### src/rtl/port_egress_pkg.sv
// Shared types and constants for the per-port egress store-and-forward buffer.
// Drain states: S_IDLE | waiting for a committed frame;  S_STREAM | presenting beats to the MAC
package port_egress_pkg;

  localparam int WORD_W  = 9;
  localparam int BYTE_W  = 8;
  localparam int SOF_BIT = 8;

  typedef enum logic [0:0] {
    S_IDLE   = 1'b0,
    S_STREAM = 1'b1
  } drain_state_e;

endpackage

### src/rtl/egress_length_fifo.sv
// Synchronous FIFO of committed frame lengths; push is refused when full, pop when empty.
module egress_length_fifo #(
  parameter int WIDTH = 7,
  parameter int DEPTH = 4
) (
  input  logic             clock,
  input  logic             reset_n,
  input  logic             push_i,
  input  logic [WIDTH-1:0] push_data_i,
  input  logic             pop_i,
  output logic [WIDTH-1:0] pop_data_o,
  output logic             full_o,
  output logic             empty_o
);

  localparam int AW = $clog2(DEPTH);

  logic [WIDTH-1:0] mem_q [DEPTH];
  logic [AW:0]      wr_q;
  logic [AW:0]      rd_q;
  logic             do_push;
  logic             do_pop;

  assign full_o     = (wr_q[AW] != rd_q[AW]) && (wr_q[AW-1:0] == rd_q[AW-1:0]);
  assign empty_o    = (wr_q == rd_q);
  assign do_push    = push_i && !full_o;
  assign do_pop     = pop_i && !empty_o;
  assign pop_data_o = mem_q[rd_q[AW-1:0]];

  always_ff @(posedge clock) begin
    if (do_push) mem_q[wr_q[AW-1:0]] <= push_data_i;
  end

  always_ff @(posedge clock or negedge reset_n) begin
    if (!reset_n) begin
      wr_q <= '0;
      rd_q <= '0;
    end else begin
      if (do_push) wr_q <= wr_q + (AW+1)'(1);
      if (do_pop)  rd_q <= rd_q + (AW+1)'(1);
    end
  end

endmodule

### src/rtl/port_egress_buffer.sv
// Egress store-and-forward buffer: frames core bytes, drains only complete frames to the MAC.
// Optional EGRESS_STATS_EN adds saturating committed/dropped frame counters.
module port_egress_buffer
  import port_egress_pkg::*;
#(
  parameter int          DEPTH        = 64,
  parameter int          LENGTH_SLOTS = 4,
  parameter logic [15:0] IDLE_LIMIT   = 16'h0020
) (
  input  logic                clock,
  input  logic                reset_n,
  input  logic [WORD_W-1:0]   core_transmit_data,
  input  logic                core_transmit_data_valid,
  output logic [BYTE_W-1:0]   tx_data,
  output logic                tx_valid,
  output logic                tx_first,
  output logic                tx_last,
  input  logic                tx_ready,
`ifdef EGRESS_STATS_EN
  output logic [15:0]         frames_committed_count,
  output logic [15:0]         frames_dropped_count,
`endif
  output logic                frame_dropped
);

  localparam int              ADDR_W   = $clog2(DEPTH);
  localparam int              LEN_W    = ADDR_W + 1;
  localparam logic [LEN_W-1:0] FULL_CNT = LEN_W'(DEPTH);

  logic [BYTE_W-1:0] mem_q [DEPTH];
  logic              mem_we;
  logic [ADDR_W-1:0] mem_waddr;

  logic [LEN_W-1:0]  wr_ptr_q, wr_ptr_d;
  logic [LEN_W-1:0]  start_q, start_d;
  logic [LEN_W-1:0]  len_q, len_d;
  logic [15:0]       idle_q, idle_d;
  logic              open_q, open_d;
  logic              drop_q, drop_d;
  logic              dropped_q, dropped_d;
  logic              close;
  logic              push;
  logic [LEN_W-1:0]  used;
  logic [LEN_W-1:0]  used_post;

  logic [LEN_W-1:0]  rd_ptr_q;
  logic [LEN_W-1:0]  rd_ptr_inc;
  logic [LEN_W-1:0]  beats_q;
  drain_state_e      state_q;
  logic              pop;
  logic [LEN_W-1:0]  len_rdata;
  logic              len_full;
  logic              len_empty;
  logic [BYTE_W-1:0] tx_data_q;
  logic              tx_valid_q;
  logic              tx_first_q;
  logic              tx_last_q;

  logic              in_valid;
  logic              in_sof;
  logic [BYTE_W-1:0] in_byte;

  assign in_valid   = core_transmit_data_valid;
  assign in_sof     = core_transmit_data[SOF_BIT];
  assign in_byte    = core_transmit_data[BYTE_W-1:0];
  assign used       = wr_ptr_q - rd_ptr_q;
  assign rd_ptr_inc = rd_ptr_q + LEN_W'(1);
  assign pop        = (state_q == S_IDLE) && !len_empty;

  egress_length_fifo #(
    .WIDTH (LEN_W),
    .DEPTH (LENGTH_SLOTS)
  ) u_len_fifo (
    .clock       (clock),
    .reset_n     (reset_n),
    .push_i      (push),
    .push_data_i (len_q),
    .pop_i       (pop),
    .pop_data_o  (len_rdata),
    .full_o      (len_full),
    .empty_o     (len_empty)
  );

  always_comb begin
    wr_ptr_d  = wr_ptr_q;
    start_d   = start_q;
    len_d     = len_q;
    idle_d    = idle_q;
    open_d    = open_q;
    drop_d    = drop_q;
    dropped_d = 1'b0;
    push      = 1'b0;
    close     = 1'b0;
    mem_we    = 1'b0;
    mem_waddr = wr_ptr_q[ADDR_W-1:0];

    if (open_q && in_valid && in_sof)
      close = 1'b1;
    else if (open_q && !in_valid && (idle_q == IDLE_LIMIT - 16'd1))
      close = 1'b1;

    // Full length FIFO is judged before any pop this cycle, keeping commit independent of the drain.
    if (close) begin
      if (drop_q || len_full) begin
        wr_ptr_d  = start_q;
        dropped_d = 1'b1;
      end else begin
        push = 1'b1;
      end
      open_d = 1'b0;
      drop_d = 1'b0;
    end

    used_post = wr_ptr_d - rd_ptr_q;

    if (in_valid) begin
      idle_d = 16'd0;
      if (in_sof) begin
        open_d  = 1'b1;
        start_d = wr_ptr_d;
        len_d   = LEN_W'(1);
        if (used_post == FULL_CNT) begin
          drop_d = 1'b1;
        end else begin
          mem_we    = 1'b1;
          mem_waddr = wr_ptr_d[ADDR_W-1:0];
          wr_ptr_d  = wr_ptr_d + LEN_W'(1);
        end
      end else if (open_q && !drop_q) begin
        if (used == FULL_CNT) begin
          drop_d   = 1'b1;
          wr_ptr_d = start_q;
        end else begin
          mem_we   = 1'b1;
          wr_ptr_d = wr_ptr_q + LEN_W'(1);
          len_d    = len_q + LEN_W'(1);
        end
      end
    end else if (open_q) begin
      idle_d = close ? 16'd0 : idle_q + 16'd1;
    end
  end

  always_ff @(posedge clock) begin
    if (mem_we) mem_q[mem_waddr] <= in_byte;
  end

  always_ff @(posedge clock or negedge reset_n) begin
    if (!reset_n) begin
      wr_ptr_q  <= '0;
      start_q   <= '0;
      len_q     <= '0;
      idle_q    <= '0;
      open_q    <= 1'b0;
      drop_q    <= 1'b0;
      dropped_q <= 1'b0;
    end else begin
      wr_ptr_q  <= wr_ptr_d;
      start_q   <= start_d;
      len_q     <= len_d;
      idle_q    <= idle_d;
      open_q    <= open_d;
      drop_q    <= drop_d;
      dropped_q <= dropped_d;
    end
  end

  always_ff @(posedge clock or negedge reset_n) begin
    if (!reset_n) begin
      state_q    <= S_IDLE;
      rd_ptr_q   <= '0;
      beats_q    <= '0;
      tx_data_q  <= '0;
      tx_valid_q <= 1'b0;
      tx_first_q <= 1'b0;
      tx_last_q  <= 1'b0;
    end else begin
      case (state_q)
        S_IDLE: begin
          if (!len_empty) begin
            state_q    <= S_STREAM;
            beats_q    <= len_rdata;
            tx_data_q  <= mem_q[rd_ptr_q[ADDR_W-1:0]];
            tx_valid_q <= 1'b1;
            tx_first_q <= 1'b1;
            tx_last_q  <= (len_rdata == LEN_W'(1));
          end
        end
        S_STREAM: begin
          if (tx_ready) begin
            rd_ptr_q <= rd_ptr_inc;
            if (beats_q == LEN_W'(1)) begin
              state_q    <= S_IDLE;
              tx_valid_q <= 1'b0;
              tx_first_q <= 1'b0;
              tx_last_q  <= 1'b0;
            end else begin
              beats_q    <= beats_q - LEN_W'(1);
              tx_data_q  <= mem_q[rd_ptr_inc[ADDR_W-1:0]];
              tx_first_q <= 1'b0;
              tx_last_q  <= (beats_q == LEN_W'(2));
            end
          end
        end
        default: state_q <= S_IDLE;
      endcase
    end
  end

  assign tx_data       = tx_data_q;
  assign tx_valid      = tx_valid_q;
  assign tx_first      = tx_first_q;
  assign tx_last       = tx_last_q;
  assign frame_dropped = dropped_q;

`ifdef EGRESS_STATS_EN
  logic [15:0] committed_q;
  logic [15:0] dropcnt_q;

  always_ff @(posedge clock or negedge reset_n) begin
    if (!reset_n) begin
      committed_q <= '0;
      dropcnt_q   <= '0;
    end else begin
      if (push && committed_q != 16'hFFFF)    committed_q <= committed_q + 16'd1;
      if (dropped_d && dropcnt_q != 16'hFFFF) dropcnt_q   <= dropcnt_q + 16'd1;
    end
  end

  assign frames_committed_count = committed_q;
  assign frames_dropped_count   = dropcnt_q;
`endif

endmodule

### config.mk
export PLATFORM = asap7
export DESIGN_NAME = port_egress_buffer
export DESIGN_NICKNAME = d
export VERILOG_FILES = /design/src/rtl/port_egress_pkg.sv /design/src/rtl/egress_length_fifo.sv /design/src/rtl/port_egress_buffer.sv
export SDC_FILE = /design/constraint.sdc
export NUM_CORES = 1
export LEC_CHECK = 0
export BUFFER_PORTS_ARGS = -buffer_cell BUFx2_ASAP7_75t_R
export CORE_ASPECT_RATIO = 1.4
export CORE_MARGIN = 1.5
export CORE_UTILIZATION = 46
export CORNER = WC
export DETAILED_ROUTE_END_ITERATION = 10
export PLACE_DENSITY = 0.66
export SETUP_SLACK_MARGIN = 2.0
export SLEW_MARGIN = 20
export SYNTH_ARGS = -nofsm -noshare
export SYNTH_HDL_FRONTEND = slang
export SYNTH_SLANG_ARGS = --single-unit
### constraint.sdc
# times in ps, capacitances in fF
create_clock -name clock -period 1276 [get_ports clock]
set_input_delay 0 -clock clock [delete_from_list [all_inputs] [get_ports clock]]
set_output_delay 0 -clock clock [all_outputs]
set_load 0.5 [all_outputs]
Yosys cells after proc, flatten, opt, wreduce, memory -nomap -nowiden
Memory sizes are Yosys's and may differ from the RTL's.
Cells that the tools add are included.
{ "totals": {"reg_bits": 72, "latch_bits": 0, "ramBits": 540, "rom_bits": 0, "output_inout_bits": 12, "n_memories": 2} }
{ "classes": {"addsub": 10, "multipliers": 0, "div_mod_pow": 0, "n_lt_le_gt_ge": 0, "eq_ne": 14, "n_shift": 0, "mux": 62, "n_bitwise": 1, "reduce_logical": 22} }
{ "memory_table": {"columns": ["name", "depth", "word_bits", "read_ports", "rd_clocked_by_memory_dff", "wr", "line", "rtl"], "rows": [
  ["mem_q", 64, 8, 2, 0, 1, "port_egress_buffer.sv:30", "logic [BYTE_W-1:0] mem_q [DEPTH];"],
  ["u_len_fifo.mem_q", 4, 7, 1, 0, 1, "egress_length_fifo.sv:18", "logic [WIDTH-1:0] mem_q [DEPTH];"]
]} }
{ "op_table": {"columns": ["op", "n"], "rows": [
  ["$mux W7", 13],
  ["$mux W16", 3],
  ["$mux W1", 34],
  ["$add A7 B1 Y7 const B", 4],
  ["$mux W8", 3],
  ["$mux W6", 3],
  ["$add A16 B1 Y16 const B", 1],
  ["$eq A16 B5 Y1 const B", 1],
  ["$pmux W8 S2", 1],
  ["$eq A7 B1 Y1 const B", 2],
  ["$eq A7 B7 Y1 const B", 2],
  ["$pmux W7 S2", 1],
  ["$sub A7 B7 Y7", 2],
  ["$logic_and A1 B1 Y1", 9],
  ["$reduce_and A3 Y1", 3],
  ["$ne A2 B2 Y1 const B", 4],
  ["$pmux W1 S2", 4],
  ["$eq A7 B2 Y1 const B", 1],
  ["$sub A7 B1 Y7 const B", 1],
  ["$add A3 B1 Y3 const B", 2],
  ["$reduce_and A2 Y1", 3],
  ["$logic_not A1 Y1", 4],
  ["$reduce_bool A2 Y1", 2],
  ["$eq A3 B3 Y1", 1],
  ["5 further kinds", 5]
]} }

Depth between registers and ports, before layout
Gate-level depths: netlist of the first run.
{ "depth": {"ltp_word": 13, "depth_mapped": 16, "depth_no_buf": 11} }

Cells and area by module
Synthesis of the first run repeated with hierarchy kept, for this count alone.
{ "unflattened": {"cells_unflattened": 4438, "hier_area_um2": 553.894} }
{ "by_module_without_submodules": {"columns": ["mod", "instances", "cells_each", "area_per_inst_um2", "seq_area_each_um2"], "rows": [
  ["port_egress_buffer", 1, 4243, 528.729, 174.318],
  ["egress_length_fifo", 1, 195, 25.165, 10.439]
]} }

Worst setup path before layout of the first run
No wires, ideal clock.
{ "synth_path": {"path_kind": "register -> register", "start": "register idle_q[6]", "end": "memory mem_q[28][1]", "setup_ps": 28.4, "arrival_time_ps": 728.3, "t_required_ps": 1247.6, "setup_slack_ps": 519.3, "path_stages_with_launch": 16, "n_path_buf": 4, "synth_period_minus_slack_ps": 756.7, "path_cell_list": "DFFASRHQNx1 -> AND4x1 -> AND5x2 -> AOI21x1 -> BUFx6f -> OR3x1 -> NAND3x1 -> AND4x1 -> AO31x2 -> BUFx6f -> NOR3x1 -> OA211x2 -> BUFx6f -> BUFx12f -> NAND2x2 -> OA21x2"} }
{ "synth_between": {"elab_chain_cells": 12} }
{ "synth_lines": {"columns": ["element", "line", "rtl"], "rows": [
  ["start, declared", "port_egress_buffer.sv:37", "logic [15:0] idle_q, idle_d;"],
  ["start signal, assigned", "port_egress_buffer.sv:161", "idle_q <= idle_d;"],
  ["$eq A16 B5 Y1 *", "port_egress_buffer.sv:99", "else if (open_q && !in_valid && (idle_q == IDLE_LIMIT - 16'd1))"],
  ["$logic_and A1 B1 Y1 *", "port_egress_buffer.sv:99", null],
  ["$mux W1 *", "port_egress_buffer.sv:99", null],
  ["$mux W1 *", "port_egress_buffer.sv:97", "if (open_q && in_valid && in_sof)"],
  ["$mux W7 *", "port_egress_buffer.sv:103", "if (close) begin"],
  ["$sub A7 B7 Y7", "port_egress_buffer.sv:114", "used_post = wr_ptr_d - rd_ptr_q;"],
  ["$eq A7 B7 Y1", "port_egress_buffer.sv:122", "if (used_post == FULL_CNT) begin"],
  ["$mux W1", "port_egress_buffer.sv:122", null],
  ["$mux W1", "port_egress_buffer.sv:118", "if (in_sof) begin"],
  ["$mux W1", "port_egress_buffer.sv:116", "if (in_valid) begin"],
  ["$mux W1", "port_egress_buffer.sv:145", "if (mem_we) mem_q[mem_waddr] <= in_byte;"],
  ["$mux W1 (implied by the code)", "port_egress_buffer.sv:145", null],
  ["end, declared", "port_egress_buffer.sv:30", null]
]} }
Mark *: on every way between the ends. The rest lies on a longest branch, timed or not.

Worst setup path after layout of the first run
{ "layout_path": {"start": "register rd_ptr_q[0]", "end": "register tx_data_q[0], in the netlist tx_data[0]"} }
{ "layout_between": {"elab_chain_cells": 5} }
{ "layout_lines": {"columns": ["element", "line", "rtl"], "rows": [
  ["start, declared", "port_egress_buffer.sv:46", "logic [LEN_W-1:0] rd_ptr_q;"],
  ["start signal, assigned", "port_egress_buffer.sv:191", "rd_ptr_q <= rd_ptr_inc;"],
  ["$add A7 B1 Y7", "port_egress_buffer.sv:67", "assign rd_ptr_inc = rd_ptr_q + LEN_W'(1);"],
  ["$mem_v2 Z64 W8 *", null, null],
  ["$mux W8", "port_egress_buffer.sv:192", "if (beats_q == LEN_W'(1)) begin"],
  ["$mux W8", "port_egress_buffer.sv:190", "if (tx_ready) begin"],
  ["$pmux W8 S2 *", "port_egress_buffer.sv:178", "case (state_q)"],
  ["end signal, assigned", "port_egress_buffer.sv:183", "tx_data_q <= mem_q[rd_ptr_q[ADDR_W-1:0]];"],
  ["end signal, assigned", "port_egress_buffer.sv:199", "tx_data_q <= mem_q[rd_ptr_inc[ADDR_W-1:0]];"],
  ["end, declared", "port_egress_buffer.sv:54", "logic [BYTE_W-1:0] tx_data_q;"]
]} }
Mark *: on every way between the ends. The rest lies on a longest branch, timed or not. The select of a mux whose other input is x is not followed.
A chain may end at the register's enable or synchronous reset.

==> qor.yml, run 1 <==
status:
  run_status: "finished clean"
timing:
  slew_headroom_pct: 15.7
  max_freq_mhz: 937
  rsz0062_at_grt: "no"
  maxSlewViolCount: 0
  setup_viol: 0
  fin_skew_ps: 13.3
  period_share_pct: 83.6
  final.setup.tns_ps: 0
  period_minus_slack_ps: 1067
  whs_ps: 6.86
  hold_viol_final: 0
  worstMarginPinSlew_ps: 270
cells_and_area:
  drive_gt1_share_pct: 28.3
  syn_to_final_growth_pct: 1.87
  final_core_util_pct: 47.2
  seq_area_um2: 185
  nNetsFinal: 4147
  fillers: 5832
  n_antenna_cell: 0
  final_cell_area_um2: 534
  multi_input_area_um2: 290
placed_design:
  dpl_cell_area_um2: 516
  dp_hpwl_um: 10200
  place.port_buffers: 24
  gp_congestion: 0.636
clock_network:
  path_clk_slew_ps: 25
  clk_latency_ps: 138
  cts_inserted_buffers: 35
  cts_tree: "done"
  clock_path_buffers: 3
  cts_sinks: 612
  htreeDepth: 2
  root_buffer: "BUFx8"
global_route:
  grt_pass1_vias: 34200
  grt_overflow: 0
  grt_pass1_wl_um: 21800
  grtUsageTotal_pct: 13.1
  grt_max_degree: 88
setup_path:
  crit_arrival_ps: 1190
  endpoint_kind: "flop"
  crit_path_max_fanout: 87
  required_ps: 1398
  crit_type: "reg2reg"
  start_kind: "flop"
route:
  antenna_left: 0
  num_vias: 40600
  avgViaCountPerCell: 8.97
  drc: 0
  totalWireLength_um: 15300
  dr_wl_m3_um: 8090
  first_iter_violations: 1134
  wl_per_cell_um: 3.39
  drt-m2-wl_um: 5100
  route.m4.wl_um: 1520
  first_pass_iters: 5
logic_synthesis:
  synth_ff_type: "DFFHQNx1"
  avgSynthCellArea_um2: 0.123
  synth_cell_types: 43
  synth_largest_area_cell: "DFFHQNx1"
  async_flop_share_pct: 11.8
  ys_ff_latch: 612
  syn_area_um2: 524
  netlist_instances: 4259
  yosys-top-cells-area: "DFFHQNx1, AO21x1, OA211x2"
  ys_warn_count: 1
  synthDominantCellAreaShare_pct: 30.1
  synth-seq-area-share_pct: 35.3
power:
  powerDensity_nw_per_um2: 5390
  total_power_mw: 2.88
  ir_drop_v: 0.00200
  p_leak_nw: 6030
min_path:
  min_path_type: "in2reg"
die:
  die_w_um: 31.5
  ios: 25
  die-area_um2: 1350
  core_um2: 1130
  die-height_um: 42.9
  rows: 147
  initial_utilization_pct: 46.3
job:
  drv_cap: 0
## cell usage after synthesis (2+ instances only)
master,n
AO222x2,6
AND4x1,7
BUFx6f,27
BUFx12f,6
NAND3x1,5
DFFHQNx1,540
AND3x1,487
AND2x2,111
AOI211x1,12
OR3x1,141
OAI22x1,15
OR2x2,45
OR5x1,2
OR4x1,7
NAND2x2,56
OA222x2,26
AO22x1,6
AO21x1,503
AO32x1,9
OA22x2,7
AO21x2,53
OA21x2,230
AO221x1,21
OAI21x1,29
NOR3x1,10
XOR2x2,9
BUFx3,31
AOI21x1,279
NOR2x1,49
DFFASRHQNx1,72
NAND2x1,352
OA211x2,366
AOI22x1,6
XNOR2x2,23
INVx1,369
BUFx2,335
## registers in the layout, indices dropped and copies added (netlist names), 3 cells and up
| name | count |
|---|---|
| beats_q | 7 |
| idle_q | 16 |
| len_q | 7 |
| mem_q | 512 |
| rd_ptr_q | 7 |
| start_q | 7 |
| tx_data | 8 |
| u_len_fifo.mem_q | 28 |
| u_len_fifo.rd_q | 3 |
| u_len_fifo.wr_q | 3 |
| wr_ptr_q | 7 |
## repair_timing
action | CTS | global route
resized for setup | 0 | 0
hold endpoints to repair | 212 | 0
hold buffers | 46 | 0
setup buffers | 0 | 0
## logic make-up after synthesis
| logic type | count (synthesis) | share of synthesized area [%] |
|---|---|---|
| other | 1 | 0.00835 |
| DFF | 612 | 35.3 |
| AOI/OAI and AO/OA | 1571 | 32.2 |
| and+or+nand+nor | 1274 | 22.2 |
| xor gates and xnor gates | 32 | 0.979 |
| buffers and inverters | 769 | 9.33 |
## worst max-delay path, cell delays in order, from the launching register on
cell and delay (ps):
DFFASRHQNx1 137, BUFx5 113, INVx4 119, NAND2x1 158, BUFx3 112, OAI22x1 37, OR3x1 60, OA211x2 59
OR3x1 44, OA211x2 54, OR3x1 46, OA21x2 28, AO21x1 31
## cell usage in the layout, fill, tap and decap left out, types with 6 or more instances in the layout
cell type / instances
OR2x2: 45
NAND2x2: 56
BUFx5: 22
AO221x1: 21
AO21x2: 55
NAND2x1: 352
NOR3x1: 10
TIEHIx1: 72
OR4x1: 7
DFFASRHQNx1: 72
OA222x2: 26
AO32x1: 9
AOI22x1: 6
NOR2x1: 49
INVx1: 357
DFFHQNx1: 540
BUFx2: 130
OA211x2: 366
AO21x1: 501
AND2x2: 111
AOI211x1: 12
BUFx16f: 32
AND4x1: 7
AOI21x1: 279
BUFx3: 10
INVx3: 6
OAI22x1: 15
INVx2: 9
AND3x1: 487
OA22x2: 7
OR3x1: 141
AO22x1: 6
XOR2x2: 9
AO222x2: 6
BUFx6f: 8
OA21x2: 230
BUFx4f: 9
OAI21x1: 29
XNOR2x2: 23
## path summary, 6_finish.rpt
kind	endpoint	from	cells after the start	slack, ps
max	tx_data[0]$_DFFE_PN0P_	rd_ptr_q[0]$_DFFE_PN0P_	12	209
max reg2reg	tx_data[0]$_DFFE_PN0P_	rd_ptr_q[0]$_DFFE_PN0P_	12	209
min	mem_q[39][7]$_DFFE_PP_	core_transmit_data[7]	5	7
min reg2reg	u_len_fifo.mem_q[2][1]$_DFFE_PP_	u_len_fifo.mem_q[2][1]$_DFFE_PP_	1	75
max in group asynchronous	tx_data[3]$_DFFE_PN0P_	reset_n	7	1160
min in group asynchronous	len_q[4]$_DFFE_PN0P_	reset_n	7	27
## metrics by stage
stage	worst slack [ps]	std cells
global route	200	4527
finish	209	4527
detailed placement	255	4417
floorplan	519	4330
global placement	258	4413
CTS	250	4525
## report_power, final
part | switching [mW] | total [mW] | internal (mW)
clock network | 0.162 | 0.332 | 0.170
logic | 0.849 | 1.63 | 0.777
registers | 0.138 | 0.914 | 0.774
total | 1.15 | 2.88 | 1.72
## layout make-up
type / instances / share of cell area [%]
flip-flops and latches: 612 / 34.6
multi-input cells: 2877 / 54.4
inverters: 369 / 3.07
clock buffers: 55 / 2.49
repair buffers: 167 / 2.69
clock inverters: 7 / 0.150
tie cells: 72 / 0.590
well taps: 368 / 2.01
## routing by layer
layer	GRT usage (%)	share of wire (%)
M3	29.2	53
M5	3.54	4.1
M4	2.10	9.9
M6	0	0.039
M2	28.1	33
M7	0	0
No activity file was read; power rests on OpenSTA's default activity.
==> run 2: changes to the inputs <==
==> constraint.sdc (replaced) <==
# times in ps, capacitances in fF
create_clock -name clock -period 993 [get_ports clock]
set_input_delay 0 -clock clock [delete_from_list [all_inputs] [get_ports clock]]
set_output_delay 0 -clock clock [all_outputs]
set_load 0.5 [all_outputs]
==> run 2 against run 1 <==
Against the previous run:
- final area is 0.71% higher
- critical path type unchanged
- final cell count is 0.84% higher
- critical endpoint is now mem_q[57][4]$_DFFE_PP_
- power is 29% higher
- critical path depth stayed put
- setup slack worse by 180 ps
- worst hold slack worse by 0.83 ps
- clock power is 27% higher
- wire length is 0.60% higher
- combinational power is 31% higher
- clock skew is 0.55 ps lower
- first-iteration DRC count is 5.1% higher
==> qor.yml, run 2 (synthesized netlist as in run 1, its figures left out) <==
cells_and_area:
  layout_commonest_cell: "DFFHQNx1"
  nNetsFinal: 4187  # +0.96%
  final_cell_area_um2: 538  # +0.71%
  n_antenna_cell: 0  # unchanged
  syn_to_final_growth_pct: 2.59
  drive_gt1_share_pct: 29.0  # +0.65 points
  most-common-layout-cells: "DFFHQNx1, AO21x1, AND3x1, OA211x2, INVx1"
  largest_reg_flops: 512  # unchanged
  top_regs: "mem_q (512), u_len_fifo.mem_q (28), idle_q (16)"
  regMostFlops: "mem_q"
setup_path:
  r2r-end: "mem_q[57][4]$_DFFE_PP_"
  endpoint_kind: "flop"
  required_ps: 1105  # -293 ps
  path_cells: "AND4x1 -> AND5x2 -> AO21x1 -> AO21x1 -> AO21x1 -> AND4x1 -> AO31x2 -> NOR3x1 -> OA211x2 -> BUFx3 -> NAND2x1 -> AO21x1"
  reg2reg_setup_slack_ps: 32  # -177 ps
  crit_arrival_ps: 1073  # -116 ps
  start_kind: "flop"
  cpMaxStageDelayCell: "DFFASRHQNx1"
  max_stage_delay_ps: 106  # -52 ps
  r2r_start: "idle_q[6]$_DFFE_PN0P_"
  crit_path_max_fanout: 35  # -60%
  crit_top_cell: "AO21x1"
  crit_type: "reg2reg"
  r2r_cells: 12  # unchanged
global_route:
  grt_max_degree: 78  # -11%
  grt_overflow: 0  # unchanged
  grtUsageTotal_pct: 13.1  # +0.046 points
  grt_pass1_wl_um: 21800  # about the same
  grt_pass1_vias: 34100  # -0.097%
clock_network:
  cts_inserted_buffers: 34  # -2.9%
  clk_latency_ps: 138  # about the same
  cts_setup_buffers: 0  # unchanged
  cts_sinks: 612  # unchanged
  htreeDepth: 2  # unchanged
  cts_tree: "done"
  path_clk_slew_ps: 24  # about the same
  root_buffer: "BUFx8"
  clock_path_buffers: 3  # unchanged
route:
  wl_per_cell_um: 3.38  # -0.24%
  first_iter_violations: 1192  # +5.1%
  top_layer: "M7"
  drc: 0  # unchanged
  num_vias: 40700  # +0.22%
  route.m4.wl_um: 1770  # +17%
  totalWireLength_um: 15400  # +0.60%
  antenna_left: 0  # unchanged
  dr_wl_m3_um: 8100  # +0.22%
  avgViaCountPerCell: 8.92  # -0.62%
  drt-m2-wl_um: 4950  # -2.9%
  first_pass_iters: 4  # -1
timing:
  maxSlewViolCount: 0  # unchanged
  max_freq_mhz: 1040  # +11%
  rsz0062_at_grt: "no"
  worstMarginPinSlew_ps: 287  # +17.3 ps
  period_share_pct: 96.8  # +13 points
  hold_viol_final: 0  # unchanged
  setup_viol: 0  # unchanged
  period_minus_slack_ps: 961  # -106 ps
  final.setup.tns_ps: 0  # unchanged
  whs_ps: 6.04  # -0.827 ps
  fin_skew_ps: 12.8  # -0.546 ps
  slew_headroom_pct: 10.3  # -5.4 points
min_path:
  whs_path_depth: 4  # -1
  worstHoldStart: "core_transmit_data[5]"
  whs_endpoint: "mem_q[3][5]$_DFFE_PP_"
  min_path_type: "in2reg"
die:
  ios: 25  # unchanged
  rows: 147  # unchanged
  die-area_um2: 1350  # unchanged
  core_um2: 1130  # unchanged
  die-height_um: 42.9  # unchanged
  die_w_um: 31.5  # unchanged
  initial_utilization_pct: 46.3  # unchanged
power:
  ir_drop_v: 0.00284  # +42%
  p_sw_mw: 1.49  # +30%
  combPwrFrac_pct: 57.2  # +0.5 points
  pwr-share-seq_pct: 31.4  # -0.4 points
  clock_power_share_pct: 11.4  # about the same
  intPower_mw: 2.22  # +29%
  netSwitchingFraction_pct: 40.1  # +0.15 points
  powerDensity_nw_per_um2: 6920  # +28%
  p_leak_nw: 6140  # +1.8%
job:
  drv_cap: 0  # unchanged
placed_design:
  place.port_buffers: 24  # unchanged
  gp_congestion: 0.645  # +1.5%
  dpl_cell_area_um2: 520  # +0.74%
  dp_hpwl_um: 10200  # +0.11%
status:
  run_status: "finished clean"
run 2: final cells by class:
class,count,area [um^2]
Timing Repair Buffer,207,18.3
Clock buffer,53,13.2
Inverter,369,16.4
Clock inverter,6,0.481
Tap cell,368,10.7
Multi-Input combinational cell,2878,291
Fill cell,5900,594
Tie cell,72,3.15
Sequential cell,612,185
run 2: stage by stage:
stage | setup WS [ps] | utilization, % | power (mW) | cells
6_report | 31.6 | 47.5 | 3.72 | 4565
2_1_floorplan | 236 | - | 2.94 | 4330
5_1_grt | 17.0 | 47.5 | 3.80 | 4565
3_5_place_dp | 23.3 | 45.9 | 3.26 | 4457
4_1_cts | 10.3 | 47.4 | 3.68 | 4562
3_3_place_gp | 32.6 | 45.9 | 3.26 | 4457
run 2: critical path, delay by kind of cell, from the launching register on:
kind,cells,cell delay (ps)
and+or+nand+nor,5,330
AOI/OAI and AO/OA,6,397
buffers and inverters,1,84
DFF,1,106
run 2: routing by layer:
metal	global-route usage, %	vias up
M4	2.19	307
M3	29.2	3040
M6	0	12
M7	0.467	-
M5	3.00	12
M1	-	14600
M2	28.4	22700
run 2: power groups by stage:
stage	Sequential (mW)	Clock, mW	Combinational, mW
detailed placement	1.19	0	2.08
floorplan	1.15	0	1.79
finish	1.17	0.423	2.13
global route	1.18	0.440	2.18
global placement	1.19	0	2.07
CTS	1.17	0.422	2.09
run 2: worst max path at each step:
stage / start / to / depth (start not counted)
2_1_floorplan: idle_q[6]$_DFFE_PN0P_ / mem_q[28][1]$_DFFE_PP_ / 15
5_1_grt: idle_q[6]$_DFFE_PN0P_ / mem_q[14][1]$_DFFE_PP_ / 13
4_1_cts: idle_q[6]$_DFFE_PN0P_ / mem_q[14][1]$_DFFE_PP_ / 13
6_report: idle_q[6]$_DFFE_PN0P_ / mem_q[57][4]$_DFFE_PP_ / 12
3_3_place_gp: idle_q[6]$_DFFE_PN0P_ / mem_q[57][4]$_DFFE_PP_ / 12
3_5_place_dp: idle_q[6]$_DFFE_PN0P_ / mem_q[57][6]$_DFFE_PP_ / 12
run 2: timing repair:
action	CTS	global route
hold buffers	46	0
endpoints found under the hold margin	195	0
endpoints found under the setup margin	0	31
